<file path="src/rtl/vga_text_pkg.sv">
// Shared constants, FSM state codes and address packing for the VGA text console.
package vga_text_pkg;

  localparam int ROW_BITS  = 5;
  localparam int COL_BITS  = 7;
  localparam int ADDR_BITS = ROW_BITS + COL_BITS;
  localparam int COLS      = 80;
  localparam int ROWS      = 30;

  localparam logic [COL_BITS-1:0] LAST_COL = COL_BITS'(COLS - 1);
  localparam logic [ROW_BITS-1:0] LAST_ROW = ROW_BITS'(ROWS - 1);
  localparam logic [ROW_BITS-1:0] ROW_END  = ROW_BITS'(ROWS);

  localparam logic [6:0] ASCII_BS    = 7'h08;
  localparam logic [6:0] ASCII_LF    = 7'h0A;
  localparam logic [6:0] ASCII_FF    = 7'h0C;
  localparam logic [6:0] ASCII_CR    = 7'h0D;
  localparam logic [6:0] ASCII_SPACE = 7'h20;
  localparam logic [6:0] ASCII_DEL   = 7'h7F;

  localparam logic [1:0] IDLE    = 2'd0;
  localparam logic [1:0] CLR_ROW = 2'd1;
  localparam logic [1:0] CLR_SCR = 2'd2;

  function automatic logic [ADDR_BITS-1:0] pack_addr(input logic [ROW_BITS-1:0] row,
                                                     input logic [COL_BITS-1:0] col);
    return {row, col};
  endfunction

endpackage

</file>
<file path="src/rtl/text_cursor.sv">
// Cursor position on the text grid; advance/newline/CR/backspace/home with wrap detection.
module text_cursor
  import vga_text_pkg::*;
(
  input  logic                clk,
  input  logic                rst_n,
  input  logic                advance,
  input  logic                newline,
  input  logic                carriage,
  input  logic                backspace,
  input  logic                home,
  output logic [COL_BITS-1:0] col,
  output logic [ROW_BITS-1:0] row,
  output logic                wrap_to_top
);

  logic at_last_col;
  logic at_last_row;
  logic line_feed;

  assign at_last_col = (col == LAST_COL);
  assign at_last_row = (row == LAST_ROW);
  // Printing into the last column implies a newline as well.
  assign line_feed   = newline | (advance & at_last_col);
  assign wrap_to_top = line_feed & at_last_row;

  always_ff @(posedge clk or negedge rst_n) begin
    if (!rst_n) begin
      col <= '0;
      row <= '0;
    end else if (home) begin
      col <= '0;
      row <= '0;
    end else begin
      if (advance) begin
        col <= at_last_col ? '0 : col + 7'd1;
      end else if (carriage) begin
        col <= '0;
      end else if (backspace && col != '0) begin
        col <= col - 7'd1;
      end
      if (line_feed) begin
        row <= at_last_row ? '0 : row + 5'd1;
      end
    end
  end

endmodule

</file>
<file path="src/rtl/vga_text_console.sv">
// Byte-stream front end: turns ASCII bytes into character-memory writes and runs row/screen clears.
module vga_text_console
  import vga_text_pkg::*;
(
  input  logic                 clk,
  input  logic                 rst_n,
  input  logic                 in_valid,
  input  logic [7:0]           in_char,
  output logic                 in_ready,
  output logic                 char_we,
  output logic [ADDR_BITS-1:0] char_addr,
  output logic [31:0]          char_value,
  output logic [COL_BITS-1:0]  cur_col,
  output logic [ROW_BITS-1:0]  cur_row,
  output logic                 busy,
  output logic [1:0]           dbg_state
);

  logic [1:0]          state;
  logic [COL_BITS-1:0] clr_col;
  logic [ROW_BITS-1:0] clr_row;
  logic [6:0]          ch;
  logic                accept;
  logic                is_print, is_cr, is_lf, is_bs, is_ff;
  logic                wrap_to_top;
  logic                clr_done;
  logic                unused_bit7;

  // Handshake: a byte transfers on a rising edge where in_valid && in_ready; in_ready is
  // high only in IDLE, and the producer holds in_char stable until the transfer happens.
  assign in_ready    = (state == IDLE);
  assign busy        = ~in_ready;
  assign dbg_state   = state;
  assign accept      = in_valid & in_ready;
  assign ch          = in_char[6:0];
  assign unused_bit7 = in_char[7];

  assign is_print = (ch >= ASCII_SPACE) && (ch != ASCII_DEL);
  assign is_cr    = (ch == ASCII_CR);
  assign is_lf    = (ch == ASCII_LF);
  assign is_bs    = (ch == ASCII_BS);
  assign is_ff    = (ch == ASCII_FF);

  // The counter runs one step past the last cell; that extra cycle lets the final write retire.
  assign clr_done = (state == CLR_ROW) ? (clr_row == 5'd1) : (clr_row == ROW_END);

  text_cursor u_cursor (
    .clk         (clk),
    .rst_n       (rst_n),
    .advance     (accept & is_print),
    .newline     (accept & is_lf),
    .carriage    (accept & is_cr),
    .backspace   (accept & is_bs),
    .home        (accept & is_ff),
    .col         (cur_col),
    .row         (cur_row),
    .wrap_to_top (wrap_to_top)
  );

  always_ff @(posedge clk or negedge rst_n) begin
    if (!rst_n) begin
      state      <= IDLE;
      clr_col    <= '0;
      clr_row    <= '0;
      char_we    <= 1'b0;
      char_addr  <= '0;
      char_value <= '0;
    end else begin
      char_we <= 1'b0;
      case (state)
        IDLE: begin
          clr_row <= '0;
          // LF/FF issue cell 0 immediately, so their clear resumes at column 1.
          clr_col <= (accept && (is_lf || is_ff)) ? 7'd1 : 7'd0;
          if (accept) begin
            if (is_print) begin
              char_we    <= 1'b1;
              char_addr  <= pack_addr(cur_row, cur_col);
              char_value <= {25'd0, ch};
              if (wrap_to_top) state <= CLR_ROW;
            end else if (is_lf && wrap_to_top) begin
              char_we    <= 1'b1;
              char_addr  <= pack_addr('0, '0);
              char_value <= {25'd0, ASCII_SPACE};
              state      <= CLR_ROW;
            end else if (is_bs && cur_col != '0) begin
              char_we    <= 1'b1;
              char_addr  <= pack_addr(cur_row, cur_col - 7'd1);
              char_value <= {25'd0, ASCII_SPACE};
            end else if (is_ff) begin
              char_we    <= 1'b1;
              char_addr  <= pack_addr('0, '0);
              char_value <= {25'd0, ASCII_SPACE};
              state      <= CLR_SCR;
            end
          end
        end
        CLR_ROW, CLR_SCR: begin
          if (clr_done) begin
            state <= IDLE;
          end else begin
            char_we    <= 1'b1;
            char_addr  <= pack_addr(clr_row, clr_col);
            char_value <= {25'd0, ASCII_SPACE};
            if (clr_col == LAST_COL) begin
              clr_col <= '0;
              clr_row <= clr_row + 5'd1;
            end else begin
              clr_col <= clr_col + 7'd1;
            end
          end
        end
        default: state <= IDLE;
      endcase
    end
  end

endmodule

</file>
<file path="config.mk">
export PLATFORM = ihp-sg13g2
export DESIGN_NAME = vga_text_console
export DESIGN_NICKNAME = d
export VERILOG_FILES = /design/src/rtl/vga_text_pkg.sv /design/src/rtl/text_cursor.sv /design/src/rtl/vga_text_console.sv
export SDC_FILE = /design/constraint.sdc
export NUM_CORES = 1
export LEC_CHECK = 0
export BUFFER_PORTS_ARGS = -buffer_cell sg13g2_buf_2
export CAP_MARGIN = 20
export CORE_ASPECT_RATIO = 2
export CORE_MARGIN = 24
export CORE_UTILIZATION = 50
export CTS_CLUSTER_DIAMETER = 120
export DETAILED_ROUTE_END_ITERATION = 12
export HOLD_SLACK_MARGIN = 0.05
export PLACE_DENSITY = 0.81
export SYNTH_ARGS = -nofsm -noshare
export SYNTH_HDL_FRONTEND = slang
export SYNTH_SLANG_ARGS = --single-unit
</file>
<file path="constraint.sdc">
create_clock -name clk -period 1.7 [get_ports clk]
set_input_delay 0.255 -clock clk [delete_from_list [all_inputs] [get_ports clk]]
set_output_delay 0.255 -clock clk [all_outputs]
set_load 0.05 [all_outputs]
</file>
* Word-level counts from Yosys, hierarchy flattened *
Cells that the tools add are included.

storage, ports and cells
  memories = 0
  flip-flop bits (word level) = 71
  word-level logic and storage cells = 105
  ROM bits = 0
  input bits = 11
  RAM bits = 0
  latch bits = 0

operators by class
  bitwise logic cells = 10
  divide/modulo/power cells = 0
  reductions and logical operators = 16
  shift-type cells = 0
  eq/ne operators = 20
  add/subtract/negate cells = 5
  muxes and demuxes = 45
  order comparisons = 1
  multipliers = 0

operators with widths
  operator               count
  $mux W32               6
  $mux W12               6
  $pmux W32 S2           1
  $mux W7                7
  $eq A7 B4 Y1 const B   4
  $mux W5                5
  $pmux W12 S2           1
  $add A7 B1 Y7 const B  2
  $eq A7 B7 Y1 const B   2
  $mux W2                7
  $pmux W7 S2            1
  $add A5 B1 Y5 const B  2
  $eq A5 B5 Y1 const B   2
  $pmux W5 S2            1
  $and A1 B1 Y1          8
  $mux W1                8
  $ge A7 B6 Y1 const B   1
  $ne A7 B7 Y1 const B   1
  $reduce_bool A7 Y1     1
  $sub A7 B1 Y7 const B  1
  $ne A2 B2 Y1 const B   3
  $eq A5 B1 Y1 const B   1
  $logic_and A1 B1 Y1    5
  $ne A5 B1 Y1 const B   1
  other kinds (19)       20

* Depth between registers and ports, before layout *
Gate-level depths: netlist of run 1.

  word-level depth = 11
  depth in mapped cells = 9
  mapped depth without buffers = 6

* By module *
A second synthesis of run 1 with hierarchy kept.

second synthesis, totals
  cells, all modules = 374
  area total of the unflattened synthesis = 5,491.8 um2

modules (own cells, without submodules)
  module            cells each  sequential area each (um2)  times used  area each (um2)
  vga_text_console  259         1,665.6                     1           3,927.9
  text_cursor       115         587.9                       1           1,563.9

* Worst setup path after synthesis of run 1 *
No wires, ideal clock.

  kind = register -> register
  from = reg state[1] (netlist: dbg_state[1])
  to = reg char_addr[0]
  slack = -0.221 ns
  period minus slack after synthesis = 1.921 ns
  arrival time = 1.798 ns
  setup time = 0.123 ns
  stages on the path, launching flop included = 9
  path through = dfrbpq_1 > buf_16 > nor2_2 > nand2_2 > nor4_2 > o21ai_1 > a221oi_1 > buf_8 > mux2_1

between the ends
  cells in the longest elaborated chain, start to end = 11
  elaborated cells between the ends (all ways) = 21

RTL lines
  element                   RTL line                text
  start: declaration        vga_text_console.sv:19  logic [1:0] state;
  start signal: assignment  vga_text_console.sv:62  state <= IDLE;
  start signal: assignment  vga_text_console.sv:80  if (wrap_to_top) state <= CLR_ROW;
  start signal: assignment  vga_text_console.sv:85  state <= CLR_ROW;
  $logic_not A2 Y1 *        vga_text_console.sv:31  assign in_ready = (state == IDLE);
  net in_ready              vga_text_console.sv:9   output logic in_ready,
  $and A1 B1 Y1             vga_text_console.sv:34  assign accept = in_valid & in_ready;
  $and A1 B1 Y1             vga_text_console.sv:50  .advance (accept & is_print),
  $and A1 B1 Y1             text_cursor.sv:24       assign line_feed = newline | (advance & at_last_col);
  $or A1 B1 Y1              text_cursor.sv:24
  $and A1 B1 Y1             text_cursor.sv:25       assign wrap_to_top = line_feed & at_last_row;
  $logic_and A1 B1 Y1       vga_text_console.sv:81  end else if (is_lf && wrap_to_top) begin
  $mux W12                  vga_text_console.sv:81
  $mux W12                  vga_text_console.sv:76  if (is_print) begin
  $mux W12                  vga_text_console.sv:75  if (accept) begin
  $pmux W12 S2              vga_text_console.sv:70  case (state)
  end signal: assignment    vga_text_console.sv:78  char_addr <= pack_addr(cur_row, cur_col);
  end signal: assignment    vga_text_console.sv:83  char_addr <= pack_addr('0, '0);
  end signal: assignment    vga_text_console.sv:88  char_addr <= pack_addr(cur_row, cur_col - 7'd1);
  end: declaration          vga_text_console.sv:11  output logic [ADDR_BITS-1:0] char_addr,

The timed path passes the listed nets; every way through them passes the cells marked *. The select of a mux whose other input is x is not followed.
A chain may end at the register's enable or synchronous reset.

* Worst setup path in the final report of run 1 *
  from = reg u_cursor.col[1]
  to = reg char_addr[1]

between the ends
  cells in the longest elaborated chain, start to end = 9
  elaborated cells between the ends (all ways) = 15

RTL lines
  element                                                                RTL line           text
  start: declaration                                                     text_cursor.sv:12  output logic [COL_BITS-1:0] col,
  start signal: assignment                                               text_cursor.sv:36  col <= at_last_col ? '0 : col + 7'd1;
  start signal: assignment                                               text_cursor.sv:40  col <= col - 7'd1;
  parallel branches: the longest is 9 deep, another holds $sub A7 B1 Y7  n/a

Several ways; the timed one is not identified. The select of a mux whose other input is x is not followed.

==> results of run 1 <==
[registers in the layout, summed over array words and instances, names as in the netlist]
register	flops
clr_row	5
char_value	7
u_cursor.col	7
clr_col	7
u_cursor.row	5
char_we	1
dbg_state	2
char_addr	12
[power groups by stage]
stage	combinational [mW]	sequential (mW)	clock, mW
after CTS	0.0996	1.43	0.722
after floorplan	0.0790	1.44	0
after global placement	0.0982	1.44	0
after global routing	0.111	1.43	0.758
after detailed placement	0.0995	1.44	0
final	0.104	1.43	0.709
[logic make-up after synthesis]
group | after synthesis
AOI/OAI and AO/OA | 86
other | 1
DFF | 46
xor gates and xnor gates | 7
buffers and inverters | 56
and+or+nand+nor | 138
muxes | 20
[worst max-delay path, stage by stage, from the launching register on]
cell and delay [ns]:
dfrbpq_1 0.21, and3_1 0.19, nand2_2 0.09, nor4_2 0.24
o21ai_1 0.13, a221oi_1 0.17, buf_2 0.12, buf_2 0.15
mux2_1 0.19
[metrics by stage]
step,hold slack [ns],area [µm²]
floorplan,0.273,5510
global placement,0.298,5790
detailed placement,0.300,5790
CTS,0.315,6050
global route,0.325,6070
finish,0.314,6070
[routing by layer]
layer / vias to the layer above / share of wire (%)
Metal2: 1336 / 55
Metal5: - / 0.099
Metal3: 159 / 38
Metal4: 3 / 7.2
Metal1: 1398 / -
[worst max-delay path by stage]
stage                         start      endpoint  cells after the start
finish              u_cursor.col[1]  char_addr[1]                      8
CTS                 u_cursor.col[1]  char_addr[1]                      7
floorplan              dbg_state[0]  char_addr[0]                      8
global placement         in_char[5]  char_addr[5]                      8
global route        u_cursor.col[1]  char_addr[1]                      8
detailed placement       in_char[5]  char_addr[1]                      8
[cell usage in the layout (no fill, tap or decap), drive strengths merged]
cell type	synthesis	routed
a21o	4	4
a21oi	25	25
a221oi	9	9
a22oi	7	7
and2	16	16
and3	3	3
and4	1	1
buf	39	97
dfrbpq	46	46
inv	17	19
mux2	20	20
nand2	31	31
nand2b	2	2
nand3	12	12
nand3b	5	5
nand4	7	7
nor2	27	27
nor2b	7	7
nor3	10	10
nor4	6	6
o21ai	41	41
or2	6	6
or3	3	3
or4	2	2
tielo	1	25
xnor2	3	3
xor2	4	4
[timing repair]
| item | 4_1_cts | 5_1_grt |
|---|---|---|
| hold buffers | 0 | 0 |
| resized for setup | 0 | 1 |
| endpoints found under the setup margin | 0 | 19 |
| setup buffers | 0 | 1 |
[final cells by class]
cell class / instances / area, µm²
Fill cell: 564 / 4130
Multi-Input combinational cell: 251 / 2590
Inverter: 17 / 92.5
Clock inverter: 2 / 10.9
Clock buffer: 14 / 249
Tie cell: 25 / 181
Sequential cell: 46 / 2260
Timing Repair Buffer: 83 / 691
==> report_table.html, run 1 <==
<table>
<tr><th>Metric</th><th>Value</th></tr>
<tr><th colspan="2">Global routing</th></tr>
<tr><td>Total gr overflow</td><td>0</td></tr>
<tr><td>Metal2 routing resource usage after global routing</td><td>21.5%</td></tr>
<tr><td>Maximum number of pins on one net before global-route repair</td><td>9</td></tr>
<tr><td>GR peak layer</td><td>Metal2</td></tr>
<tr><td>Vias in the first global route</td><td>2661</td></tr>
<tr><td>Aggregate global-route resource usage</td><td>7.24%</td></tr>
<tr><td>Wire length of the first global-routing pass</td><td>18400 µm</td></tr>
<tr><td>Metal4 GRT Util</td><td>0.202%</td></tr>
<tr><td>Number of antenna violations at the first check in global routing</td><td>0</td></tr>
<tr><td>Global routing Metal3 resource utilization</td><td>8.81%</td></tr>
<tr><th colspan="2">Logic synthesis</th></tr>
<tr><td>Yosys Warn Count</td><td>1</td></tr>
<tr><td>Complex-gate fraction of the synthesized area</td><td>16.1%</td></tr>
<tr><td>Mux cell area share after synthesis</td><td>6.81%</td></tr>
<tr><td>Unique cell type count in the Yosys netlist</td><td>35</td></tr>
<tr><td>Seq/Total Area, Yosys</td><td>42.3%</td></tr>
<tr><td>Most common cell in the synthesized netlist</td><td>dfrbpq_1</td></tr>
<tr><td>Cell count after synthesis</td><td>354</td></tr>
<tr><td>Post-synthesis share of cell area spent on xor and xnor gates</td><td>1.91%</td></tr>
<tr><td>Synth area leaders</td><td>dfrbpq_1 (42%), o21ai_1 (7.0%), mux2_1 (6.8%)</td></tr>
<tr><td>Mapped cell area</td><td>5330 µm²</td></tr>
<tr><td>Mean instance size in the synthesized netlist</td><td>15.1 µm²</td></tr>
<tr><td>Combinational family with the most area after synthesis</td><td>simple AND/OR/NAND/NOR gates</td></tr>
<tr><td>Proportion of netlist area held by the largest area contributor</td><td>42.3%</td></tr>
<tr><td>Basic-gate share of the synthesized area counting and, or, nand and nor cells</td><td>23.6%</td></tr>
<tr><td>Commonest cells in the synthesized netlist</td><td>dfrbpq_1 (46), o21ai_1 (41), buf_1 (32)</td></tr>
<tr><td>Seq cells post-synth</td><td>46</td></tr>
<tr><td>Yosys top cell by area</td><td>dfrbpq_1</td></tr>
<tr><td>Top FF cell, synth</td><td>dfrbpq_1</td></tr>
<tr><th colspan="2">Timing</th></tr>
<tr><td>Pin slew with the least headroom to its limit</td><td>0.532 ns</td></tr>
<tr><td>Aggregate negative setup slack</td><td>0 ns</td></tr>
<tr><td>Slew headroom</td><td>78.8%</td></tr>
<tr><td>Number of hold-slack violations in the final timing report</td><td>0</td></tr>
<tr><td>Final-report setup violation count</td><td>0</td></tr>
<tr><td>Worst-case setup margin in the final layout</td><td>0.0907 ns</td></tr>
<tr><td>Post-route fraction of the period consumed by the critical path</td><td>94.7%</td></tr>
<tr><td>Final Skew</td><td>0.00692 ns</td></tr>
<tr><td>Clock period minus final worst setup slack</td><td>1.61 ns</td></tr>
<tr><td>Fin. max-slew vios</td><td>0</td></tr>
<tr><td>Fmax achieved</td><td>621 MHz</td></tr>
<tr><td>Max-fanout violation count</td><td>0</td></tr>
<tr><th colspan="2">Clock network</th></tr>
<tr><td>Clock-pin slew on the worst setup and hold paths</td><td>0.03 ns</td></tr>
<tr><td>CTS Buf Count</td><td>9</td></tr>
<tr><td>CTS sink count</td><td>46</td></tr>
<tr><td>Root buffer cell</td><td>buf_8</td></tr>
<tr><td>Number of buffers between clock root and the deepest sink</td><td>2</td></tr>
<tr><td>Skew-Pair Late Insertion Delay</td><td>0.18 ns</td></tr>
<tr><td>CTS H-tree lvls</td><td>3</td></tr>
<tr><td>CTS tree</td><td>done</td></tr>
<tr><th colspan="2">Detailed routing</th></tr>
<tr><td>Metal4 routed WL</td><td>875 µm</td></tr>
<tr><td>Routed len/inst</td><td>27.7 µm</td></tr>
<tr><td>Total Routed Length</td><td>12100 µm</td></tr>
<tr><td>Via count normalized by instance count</td><td>6.61</td></tr>
<tr><td>First DRT Iteration DRCs</td><td>312</td></tr>
<tr><td>DRC violations left</td><td>0</td></tr>
<tr><td>Total Metal3 wirelength after detailed routing</td><td>4600 µm</td></tr>
<tr><td>Via count of the routed design</td><td>2896</td></tr>
<tr><td>Antenna-violating nets left</td><td>0</td></tr>
<tr><td>Post-route Metal2 wirelength</td><td>6630 µm</td></tr>
<tr><td>Iteration count of the initial detailed-routing pass</td><td>4</td></tr>
<tr><th colspan="2">Floorplanning</th></tr>
<tr><td>Number of I/O pins</td><td>72</td></tr>
<tr><td>Initial cell density of the core</td><td>52.2%</td></tr>
<tr><td>Horizontal die dimension</td><td>121 µm</td></tr>
<tr><td>DIE HEIGHT</td><td>194 µm</td></tr>
<tr><td># rows</td><td>37</td></tr>
<tr><td>Number of tap instances</td><td>0</td></tr>
<tr><td>Full die area</td><td>23500 µm²</td></tr>
<tr><td>Core region area</td><td>10200 µm²</td></tr>
<tr><th colspan="2">Cells and area</th></tr>
<tr><td>Share of final-layout standard cells stronger than drive strength 1</td><td>15.5%</td></tr>
<tr><td>Antenna diodes</td><td>0</td></tr>
<tr><td>End-of-flow core utilization</td><td>59.5%</td></tr>
<tr><td>Final net count</td><td>444</td></tr>
<tr><td>P&amp;R area growth vs syn</td><td>13.9%</td></tr>
<tr><td>Finished Layout Cells</td><td>438</td></tr>
<tr><th colspan="2">Worst setup path</th></tr>
<tr><td>Reg-to-reg setup timing slack</td><td>0.09 ns</td></tr>
<tr><td>Kind of critical path</td><td>flop to flop</td></tr>
<tr><td>Kind of end point of the critical path</td><td>flop</td></tr>
<tr><td>Critical path peak fanout</td><td>7</td></tr>
<tr><td>Reg-to-reg startpoint</td><td>u_cursor.col[1]</td></tr>
<tr><td>Capture instance of the worst register-to-register path</td><td>char_addr[1]</td></tr>
<tr><td>Depth of the most critical reg-to-reg path</td><td>8</td></tr>
<tr><td>Critical Path RT</td><td>1.76 ns</td></tr>
<tr><td>CP arrival</td><td>1.67 ns</td></tr>
<tr><td>CP Launch Type</td><td>flop</td></tr>
<tr><th colspan="2">Min path</th></tr>
<tr><td>Hold Path End</td><td>char_addr[0]</td></tr>
<tr><td>Class of the most critical hold timing path</td><td>flop to flop</td></tr>
<tr><td>Number of stages on the worst hold path</td><td>1</td></tr>
<tr><td>Worst hold path startpoint</td><td>char_addr[0]</td></tr>
<tr><th colspan="2">Pwr</th></tr>
<tr><td>Clock group share of total power</td><td>31.7%</td></tr>
<tr><td>Internal Power</td><td>1.87 mW</td></tr>
<tr><td>Final Power</td><td>2.24 mW</td></tr>
<tr><td>Sw frac</td><td>16.7%</td></tr>
<tr><td>Maximum ir drop on the vdd rail</td><td>2870 µV</td></tr>
<tr><td>Power density over the cells</td><td>369 nW/µm²</td></tr>
<tr><td>Net Sw Power</td><td>373 µW</td></tr>
<tr><td>Comb pwr share</td><td>4.6%</td></tr>
<tr><td>Share of power burned in registers</td><td>63.7%</td></tr>
<tr><td>Static leakage</td><td>288 nW</td></tr>
<tr><th colspan="2">Place</th></tr>
<tr><td>Port buffer count</td><td>45</td></tr>
<tr><td>Pre-CTS setup slack</td><td>-0.0251 ns</td></tr>
<tr><td>Instance count after placement with tap cells included</td><td>421</td></tr>
<tr><td>RePlAce Congestion</td><td>0.555</td></tr>
<tr><td>Post-DP HPWL</td><td>9620 µm</td></tr>
<tr><th colspan="2">Flow run</th></tr>
<tr><td>Max_cap viols</td><td>0</td></tr>
<tr><th colspan="2">Outcome</th></tr>
<tr><td>Run status</td><td>finished, final reports clean</td></tr>
</table>
(Power assumes the default switching activity.)
==> inputs of run 2 (changes only) <==
--- a/config.mk
+++ b/config.mk
@@ -9,11 +9,11 @@
 export CAP_MARGIN = 20
 export CORE_ASPECT_RATIO = 2
 export CORE_MARGIN = 24
-export CORE_UTILIZATION = 50
+export CORE_UTILIZATION = 56
 export CTS_CLUSTER_DIAMETER = 120
 export DETAILED_ROUTE_END_ITERATION = 12
 export HOLD_SLACK_MARGIN = 0.05
-export PLACE_DENSITY = 0.81
+export PLACE_DENSITY = 0.89
 export SYNTH_ARGS = -nofsm -noshare
 export SYNTH_HDL_FRONTEND = slang
 export SYNTH_SLANG_ARGS = --single-unit
==> report_table.html, run 2 (synthesized netlist as in run 1, its figures left out) <==
<table>
<tr><th>Metric</th><th>Value</th></tr>
<tr><th colspan="2">Clock network</th></tr>
<tr><td>CTS sink count</td><td>46</td></tr>
<tr><td>Clock-pin slew on the worst setup and hold paths</td><td>0.05 ns</td></tr>
<tr><td>Number of buffers between clock root and the deepest sink</td><td>2</td></tr>
<tr><td>CTS Buf Count</td><td>9</td></tr>
<tr><td>CTS tree</td><td>done</td></tr>
<tr><td>CTS H-tree lvls</td><td>3</td></tr>
<tr><td>CTS Hold Bufs</td><td>0</td></tr>
<tr><td>Skew-Pair Late Insertion Delay</td><td>0.23 ns</td></tr>
<tr><td>Root buffer cell</td><td>buf_4</td></tr>
<tr><th colspan="2">Timing</th></tr>
<tr><td>Post-route fraction of the period consumed by the critical path</td><td>91.9%</td></tr>
<tr><td>Number of hold-slack violations in the final timing report</td><td>0</td></tr>
<tr><td>Final-report setup violation count</td><td>0</td></tr>
<tr><td>Final Skew</td><td>0.0110 ns</td></tr>
<tr><td>Slew headroom</td><td>85.0%</td></tr>
<tr><td>Fin. max-slew vios</td><td>0</td></tr>
<tr><td>Pin slew with the least headroom to its limit</td><td>0.376 ns</td></tr>
<tr><td>Clock period minus final worst setup slack</td><td>1.56 ns</td></tr>
<tr><td>Max-fanout violation count</td><td>0</td></tr>
<tr><td>Worst slack on hold paths</td><td>0.252 ns</td></tr>
<tr><td>Fmax achieved</td><td>640 MHz</td></tr>
<tr><th colspan="2">Flow run</th></tr>
<tr><td>Max_cap viols</td><td>0</td></tr>
<tr><th colspan="2">Global routing</th></tr>
<tr><td>Total gr overflow</td><td>0</td></tr>
<tr><td>Vias in the first global route</td><td>2782</td></tr>
<tr><td>Aggregate global-route resource usage</td><td>7.96%</td></tr>
<tr><td>Maximum number of pins on one net before global-route repair</td><td>9</td></tr>
<tr><td>Number of antenna violations at the first check in global routing</td><td>0</td></tr>
<tr><td>Wire length of the first global-routing pass</td><td>18800 µm</td></tr>
<tr><th colspan="2">Detailed routing</th></tr>
<tr><td>Via count of the routed design</td><td>3013</td></tr>
<tr><td>Routed len/inst</td><td>28.0 µm</td></tr>
<tr><td>Antenna-violating nets left</td><td>0</td></tr>
<tr><td>Via count normalized by instance count</td><td>6.76</td></tr>
<tr><td>Total Routed Length</td><td>12500 µm</td></tr>
<tr><td>DRC violations left</td><td>0</td></tr>
<tr><td>First DRT Iteration DRCs</td><td>263</td></tr>
<tr><td>Iteration count of the initial detailed-routing pass</td><td>4</td></tr>
<tr><th colspan="2">Floorplanning</th></tr>
<tr><td>DIE HEIGHT</td><td>186 µm</td></tr>
<tr><td>Initial cell density of the core</td><td>58.7%</td></tr>
<tr><td>Number of tap instances</td><td>0</td></tr>
<tr><td>Horizontal die dimension</td><td>117 µm</td></tr>
<tr><td>Number of I/O pins</td><td>72</td></tr>
<tr><td>Full die area</td><td>21800 µm²</td></tr>
<tr><td>Core region area</td><td>9080 µm²</td></tr>
<tr><td># rows</td><td>35</td></tr>
<tr><th colspan="2">Worst setup path</th></tr>
<tr><td>Critical path buffers and inverters</td><td>3</td></tr>
<tr><td>Critical Path RT</td><td>1.81 ns</td></tr>
<tr><td>Cell type group with the largest total delay on the critical path</td><td>simple AND/OR/NAND/NOR gates</td></tr>
<tr><td>Worst path cell trace</td><td>nor2_2 &gt; nand2_2 &gt; nor4_2 &gt; o21ai_1 &gt; a221oi_1 &gt; buf_2 &gt; buf_2 &gt; buf_4 &gt; mux2_1</td></tr>
<tr><td>Depth of the most critical reg-to-reg path</td><td>9</td></tr>
<tr><td>Reg-to-reg setup timing slack</td><td>0.14 ns</td></tr>
<tr><td>Kind of end point of the critical path</td><td>flop</td></tr>
<tr><td>CP peak stage delay</td><td>0.24 ns</td></tr>
<tr><td>Capture instance of the worst register-to-register path</td><td>char_addr[10]</td></tr>
<tr><td>CP Launch Type</td><td>flop</td></tr>
<tr><td>Reg-to-reg startpoint</td><td>u_cursor.col[4]</td></tr>
<tr><td>Most prevalent standard cell on the critical path</td><td>buf_2</td></tr>
<tr><td>Kind of critical path</td><td>flop to flop</td></tr>
<tr><td>CP arrival</td><td>1.67 ns</td></tr>
<tr><td>Critical-path top delay cell</td><td>dfrbpq_1</td></tr>
<tr><td>Critical path peak fanout</td><td>8</td></tr>
<tr><th colspan="2">Place</th></tr>
<tr><td>Instance count after placement with tap cells included</td><td>422</td></tr>
<tr><td>Post-DP HPWL</td><td>9970 µm</td></tr>
<tr><td>RePlAce Congestion</td><td>0.521</td></tr>
<tr><td>Port buffer count</td><td>45</td></tr>
<tr><th colspan="2">Cells and area</th></tr>
<tr><td>Flip-flop count of the largest register, all copies and words added</td><td>12</td></tr>
<tr><td>Largest Register</td><td>char_addr</td></tr>
<tr><td>Share of final-layout standard cells stronger than drive strength 1</td><td>16.8%</td></tr>
<tr><td>Finished Layout Cells</td><td>446</td></tr>
<tr><td>Commonest non-fill, non-tap cell in the layout</td><td>buf_2</td></tr>
<tr><td>Antenna diodes</td><td>0</td></tr>
<tr><td>P&amp;R area growth vs syn</td><td>14.3%</td></tr>
<tr><td>Filler cells</td><td>455</td></tr>
<tr><td>Footprint of the multi-input gates</td><td>2600 µm²</td></tr>
<tr><td>FF/Latch Area</td><td>2260 µm²</td></tr>
<tr><td>Final net count</td><td>452</td></tr>
<tr><td>Most frequent cells in the layout</td><td>buf_2 (48), buf_1 (44), dfrbpq_1 (43), o21ai_1 (41), nand2_1 (28)</td></tr>
<tr><th colspan="2">Pwr</th></tr>
<tr><td>Final Power</td><td>2.01 mW</td></tr>
<tr><td>Power density over the cells</td><td>330 nW/µm²</td></tr>
<tr><td>Static leakage</td><td>218 nW</td></tr>
<tr><td>Maximum ir drop on the vdd rail</td><td>3300 µV</td></tr>
<tr><th colspan="2">Outcome</th></tr>
<tr><td>Run status</td><td>finished, final reports clean</td></tr>
<tr><th colspan="2">Min path</th></tr>
<tr><td>Class of the most critical hold timing path</td><td>input port to asynchronous set/reset pin</td></tr>
</table>
==> run 2: report_power, final <==
| part | switching, mW | internal [mW] |
|---|---|---|
| registers | 0 | 1.42 |
| clock network | 0.248 | 0.231 |
| logic | 0.0925 | 0.0163 |
==> run 2: final cells by class <==
| type | count | share of cell area, % |
|---|---|---|
| clock inverter | 2 | 0.179 |
| multi-input combinational | 251 | 42.6 |
| sequential | 46 | 37.1 |
| tie | 25 | 2.98 |
| inverter | 17 | 1.52 |
| clock buffer | 14 | 2.74 |
| timing repair buffer | 91 | 12.9 |
==> run 2: worst register-to-register path, stage by stage, from the launching register on <==
cell	delay, ns
dfrbpq_1	0.24
nor2_2	0.11
nand2_2	0.10
nor4_2	0.15
o21ai_1	0.12
a221oi_1	0.19
buf_2	0.13
buf_2	0.10
buf_4	0.13
mux2_1	0.17
==> run 2: metrics by stage <==
step / worst slack (ns) / TNS [ns] / utilization, % / cell area [µm²]
floorplan: -0.0882 / -1.66 / - / 5510
global placement: 0.0393 / 0 / 64.1 / 5820
detailed placement: -0.215 / -1.66 / 64.2 / 5830
CTS: 0.000661 / 0 / 66.4 / 6030
global route: -0.000812 / -0.000812 / 67.1 / 6090
finish: 0.138 / 0 / 67.1 / 6090
==> run 2: how the worst max path moves through the flow <==
stage	start	endpoint	slack [ns]	cells after the start
finish	u_cursor.col[4]	char_addr[10]	0.14	9
global route	u_cursor.col[3]	char_addr[10]	-0.0008	9
CTS	u_cursor.col[0]	char_addr[0]	0.0007	9
detailed placement	in_char[5]	char_addr[0]	-0.22	10
global placement	in_char[5]	char_addr[3]	0.04	9
floorplan	dbg_state[0]	char_addr[0]	-0.09	8
==> run 2: metal layers <==
| layer | GRT usage [%] | wire, µm |
|---|---|---|
| Metal2 | 22.9 | 6520 |
| Metal3 | 9.54 | 4480 |
| Metal5 | 0 | 9 |
| Metal4 | 1.39 | 1480 |
==> run 2: timing repair <==
item,in CTS,in global routing
resized for setup,1,6
pin swaps,1,5
setup buffers,2,6
setup endpoints to repair,8,15
==> inputs of run 3 (changes only) <==
--- a/config.mk
+++ b/config.mk
@@ -5,13 +5,14 @@
 export SDC_FILE = /design/constraint.sdc
 export NUM_CORES = 1
 export LEC_CHECK = 0
-export BUFFER_PORTS_ARGS = -buffer_cell sg13g2_buf_2
+export BUFFER_PORTS_ARGS = -buffer_cell sg13g2_buf_4
 export CAP_MARGIN = 20
 export CORE_ASPECT_RATIO = 2
 export CORE_MARGIN = 24
 export CORE_UTILIZATION = 56
-export CTS_CLUSTER_DIAMETER = 120
+export CTS_CLUSTER_DIAMETER = 200
 export DETAILED_ROUTE_END_ITERATION = 12
+export GPL_ROUTABILITY_DRIVEN = 0
 export HOLD_SLACK_MARGIN = 0.05
 export PLACE_DENSITY = 0.89
 export SYNTH_ARGS = -nofsm -noshare
==> report_table.html, run 3 (synthesized netlist as in run 1, its figures left out) <==
<table>
<tr><th>Metric</th><th>Value</th></tr>
<tr><th colspan="2">Pwr</th></tr>
<tr><td>Internal Power</td><td>1.67 mW</td></tr>
<tr><td>Maximum ir drop on the vdd rail</td><td>4090 µV</td></tr>
<tr><td>Sw frac</td><td>16.8%</td></tr>
<tr><td>Net Sw Power</td><td>338 µW</td></tr>
<tr><td>Final Power</td><td>2.01 mW</td></tr>
<tr><td>Comb pwr share</td><td>5.5%</td></tr>
<tr><td>Static leakage</td><td>212 nW</td></tr>
<tr><td>Power density over the cells</td><td>321 nW/µm²</td></tr>
<tr><td>Share of power burned in registers</td><td>70.7%</td></tr>
<tr><td>Clock group share of total power</td><td>23.8%</td></tr>
<tr><th colspan="2">Global routing</th></tr>
<tr><td>Maximum number of pins on one net before global-route repair</td><td>9</td></tr>
<tr><td>Total gr overflow</td><td>0</td></tr>
<tr><td>Aggregate global-route resource usage</td><td>7.95%</td></tr>
<tr><td>Number of antenna violations at the first check in global routing</td><td>0</td></tr>
<tr><td>Wire length of the first global-routing pass</td><td>19000 µm</td></tr>
<tr><td>Vias in the first global route</td><td>2725</td></tr>
<tr><th colspan="2">Cells and area</th></tr>
<tr><td>P&amp;R area growth vs syn</td><td>17.7%</td></tr>
<tr><td>Largest Register</td><td>char_addr</td></tr>
<tr><td>Antenna diodes</td><td>0</td></tr>
<tr><td>Filler cells</td><td>443</td></tr>
<tr><td>Flip-flop count of the largest register, all copies and words added</td><td>12</td></tr>
<tr><td>Share of final-layout standard cells stronger than drive strength 1</td><td>15.0%</td></tr>
<tr><td>Final std cell area, no fill</td><td>6270 µm²</td></tr>
<tr><td>Most frequent cells in the layout</td><td>buf_4 (54), dfrbpq_1 (44), o21ai_1 (41), buf_1 (41), nand2_1 (29)</td></tr>
<tr><td>Final net count</td><td>445</td></tr>
<tr><td>Finished Layout Cells</td><td>439</td></tr>
<tr><td>Commonest non-fill, non-tap cell in the layout</td><td>buf_4</td></tr>
<tr><th colspan="2">Place</th></tr>
<tr><td>Instance count after placement with tap cells included</td><td>423</td></tr>
<tr><td>Post-DP HPWL</td><td>10200 µm</td></tr>
<tr><td>Port buffer count</td><td>45</td></tr>
<tr><td>Placed Instance Area</td><td>6100 µm²</td></tr>
<tr><th colspan="2">Timing</th></tr>
<tr><td>Aggregate negative setup slack</td><td>0 ns</td></tr>
<tr><td>Unrepaired setup endpoints after global routing</td><td>no</td></tr>
<tr><td>Final Skew</td><td>0.00473 ns</td></tr>
<tr><td>Post-route fraction of the period consumed by the critical path</td><td>93.0%</td></tr>
<tr><td>Final-report setup violation count</td><td>0</td></tr>
<tr><td>Clock period minus final worst setup slack</td><td>1.58 ns</td></tr>
<tr><td>Slew headroom</td><td>84.2%</td></tr>
<tr><td>Pin slew with the least headroom to its limit</td><td>0.397 ns</td></tr>
<tr><td>Worst slack on hold paths</td><td>0.222 ns</td></tr>
<tr><td>Max-fanout violation count</td><td>0</td></tr>
<tr><td>Number of hold-slack violations in the final timing report</td><td>0</td></tr>
<tr><td>Fin. max-slew vios</td><td>0</td></tr>
<tr><td>Fmax achieved</td><td>632 MHz</td></tr>
<tr><th colspan="2">Clock network</th></tr>
<tr><td>CTS sink count</td><td>46</td></tr>
<tr><td>Root buffer cell</td><td>buf_4</td></tr>
<tr><td>Clock-pin slew on the worst setup and hold paths</td><td>0.05 ns</td></tr>
<tr><td>Number of post-CTS setup repair buffers</td><td>0</td></tr>
<tr><td>Skew-Pair Late Insertion Delay</td><td>0.23 ns</td></tr>
<tr><td>Resized cells post-CTS</td><td>0</td></tr>
<tr><td>CTS Buf Count</td><td>9</td></tr>
<tr><td>CTS Hold Bufs</td><td>0</td></tr>
<tr><td>Number of buffers between clock root and the deepest sink</td><td>2</td></tr>
<tr><td>CTS H-tree lvls</td><td>3</td></tr>
<tr><td>CTS tree</td><td>done</td></tr>
<tr><th colspan="2">Worst setup path</th></tr>
<tr><td>CP arrival</td><td>1.69 ns</td></tr>
<tr><td>Reg-to-reg setup timing slack</td><td>0.12 ns</td></tr>
<tr><td>Critical path peak fanout</td><td>8</td></tr>
<tr><td>Reg-to-reg startpoint</td><td>u_cursor.col[0]</td></tr>
<tr><td>Critical path buffers and inverters</td><td>2</td></tr>
<tr><td>Capture instance of the worst register-to-register path</td><td>char_addr[8]</td></tr>
<tr><td>Critical Path RT</td><td>1.81 ns</td></tr>
<tr><td>CP peak stage delay</td><td>0.23 ns</td></tr>
<tr><td>Depth of the most critical reg-to-reg path</td><td>8</td></tr>
<tr><td>Most prevalent standard cell on the critical path</td><td>buf_8</td></tr>
<tr><td>Kind of end point of the critical path</td><td>flop</td></tr>
<tr><td>Critical-path top delay cell</td><td>dfrbpq_1</td></tr>
<tr><td>CP Launch Type</td><td>flop</td></tr>
<tr><td>Depth of the critical timing path with buffers and inverters included</td><td>8</td></tr>
<tr><td>Kind of critical path</td><td>flop to flop</td></tr>
<tr><td>Cell type group with the largest total delay on the critical path</td><td>simple AND/OR/NAND/NOR gates</td></tr>
<tr><td>Worst path cell trace</td><td>and3_1 &gt; nand2_2 &gt; nor4_2 &gt; o21ai_1 &gt; a221oi_1 &gt; buf_8 &gt; buf_8 &gt; mux2_1</td></tr>
<tr><th colspan="2">Outcome</th></tr>
<tr><td>Run status</td><td>finished, final reports clean</td></tr>
<tr><th colspan="2">Detailed routing</th></tr>
<tr><td>Antenna-violating nets left</td><td>0</td></tr>
<tr><td>Total Routed Length</td><td>12400 µm</td></tr>
<tr><td>First DRT Iteration DRCs</td><td>311</td></tr>
<tr><td>Via count normalized by instance count</td><td>6.49</td></tr>
<tr><td>DRC violations left</td><td>0</td></tr>
<tr><td>Iteration count of the initial detailed-routing pass</td><td>4</td></tr>
<tr><td>Routed len/inst</td><td>28.3 µm</td></tr>
<tr><td>Via count of the routed design</td><td>2848</td></tr>
<tr><th colspan="2">Flow run</th></tr>
<tr><td>Max_cap viols</td><td>0</td></tr>
<tr><th colspan="2">Floorplanning</th></tr>
<tr><td>Core region area</td><td>9080 µm²</td></tr>
<tr><td>Horizontal die dimension</td><td>117 µm</td></tr>
<tr><td>Full die area</td><td>21800 µm²</td></tr>
<tr><td>Initial cell density of the core</td><td>58.7%</td></tr>
<tr><td>Number of tap instances</td><td>0</td></tr>
<tr><td># rows</td><td>35</td></tr>
<tr><td>Number of I/O pins</td><td>72</td></tr>
<tr><td>DIE HEIGHT</td><td>186 µm</td></tr>
<tr><th colspan="2">Min path</th></tr>
<tr><td>Class of the most critical hold timing path</td><td>input port to asynchronous set/reset pin</td></tr>
</table>
-- run 3: layout make-up --
class / count / area, µm² / area share, %
Inverter: 17 / 92.5 / 1.47
Clock buffer: 14 / 167 / 2.66
Timing Repair Buffer: 84 / 985 / 15.7
Clock inverter: 2 / 10.9 / 0.174
Sequential cell: 46 / 2260 / 36.0
Tie cell: 25 / 181 / 2.89
Multi-Input combinational cell: 251 / 2580 / 41.1
-- run 3: worst reg2reg max path: cells and delay by family (launching register included) --
kind | cells | stage delay, ns
flops | 1 | 0.23
buf+inv | 2 | 0.23
mux | 1 | 0.16
compound gates | 2 | 0.38
simple gates | 3 | 0.49
-- run 3: metrics by stage --
stage          utilization (%)  setup slack (ns)
2_1_floorplan                -           -0.0882
3_3_place_gp              67.1            0.0776
3_5_place_dp              67.1            0.0277
4_1_cts                   69.1             0.130
5_1_grt                   69.1           0.00986
6_report                  69.1             0.119
-- run 3: power by group through the flow --
stage	Combinational [mW]	Clock, mW	Sequential [mW]
floorplan	0.0790	0	1.44
global placement	0.104	0	1.44
detailed placement	0.106	0	1.44
CTS	0.106	0.487	1.42
global route	0.118	0.535	1.42
finish	0.111	0.478	1.42
-- run 3: how the worst max path moves through the flow --
stage	endpoint	startpoint	slack, ns
2_1_floorplan	char_addr[0]	dbg_state[0]	-0.09
3_3_place_gp	char_addr[0]	in_char[5]	0.08
3_5_place_dp	char_value[2]	in_char[5]	0.03
4_1_cts	char_value[2]	u_cursor.col[0]	0.13
5_1_grt	char_value[2]	u_cursor.col[0]	0.01
6_report	char_addr[8]	u_cursor.col[0]	0.12
-- run 3: metal layers --
layer | routed length, µm | up-vias | part of all wire, % | global-route usage [%]
Metal1 | - | 1397 | - | -
Metal2 | 6660 | 1287 | 54 | 22.8
Metal3 | 4330 | 164 | 35 | 9.22
Metal4 | 1430 | 0 | 11 | 1.87
Metal5 | 0 | - | 0 | 0
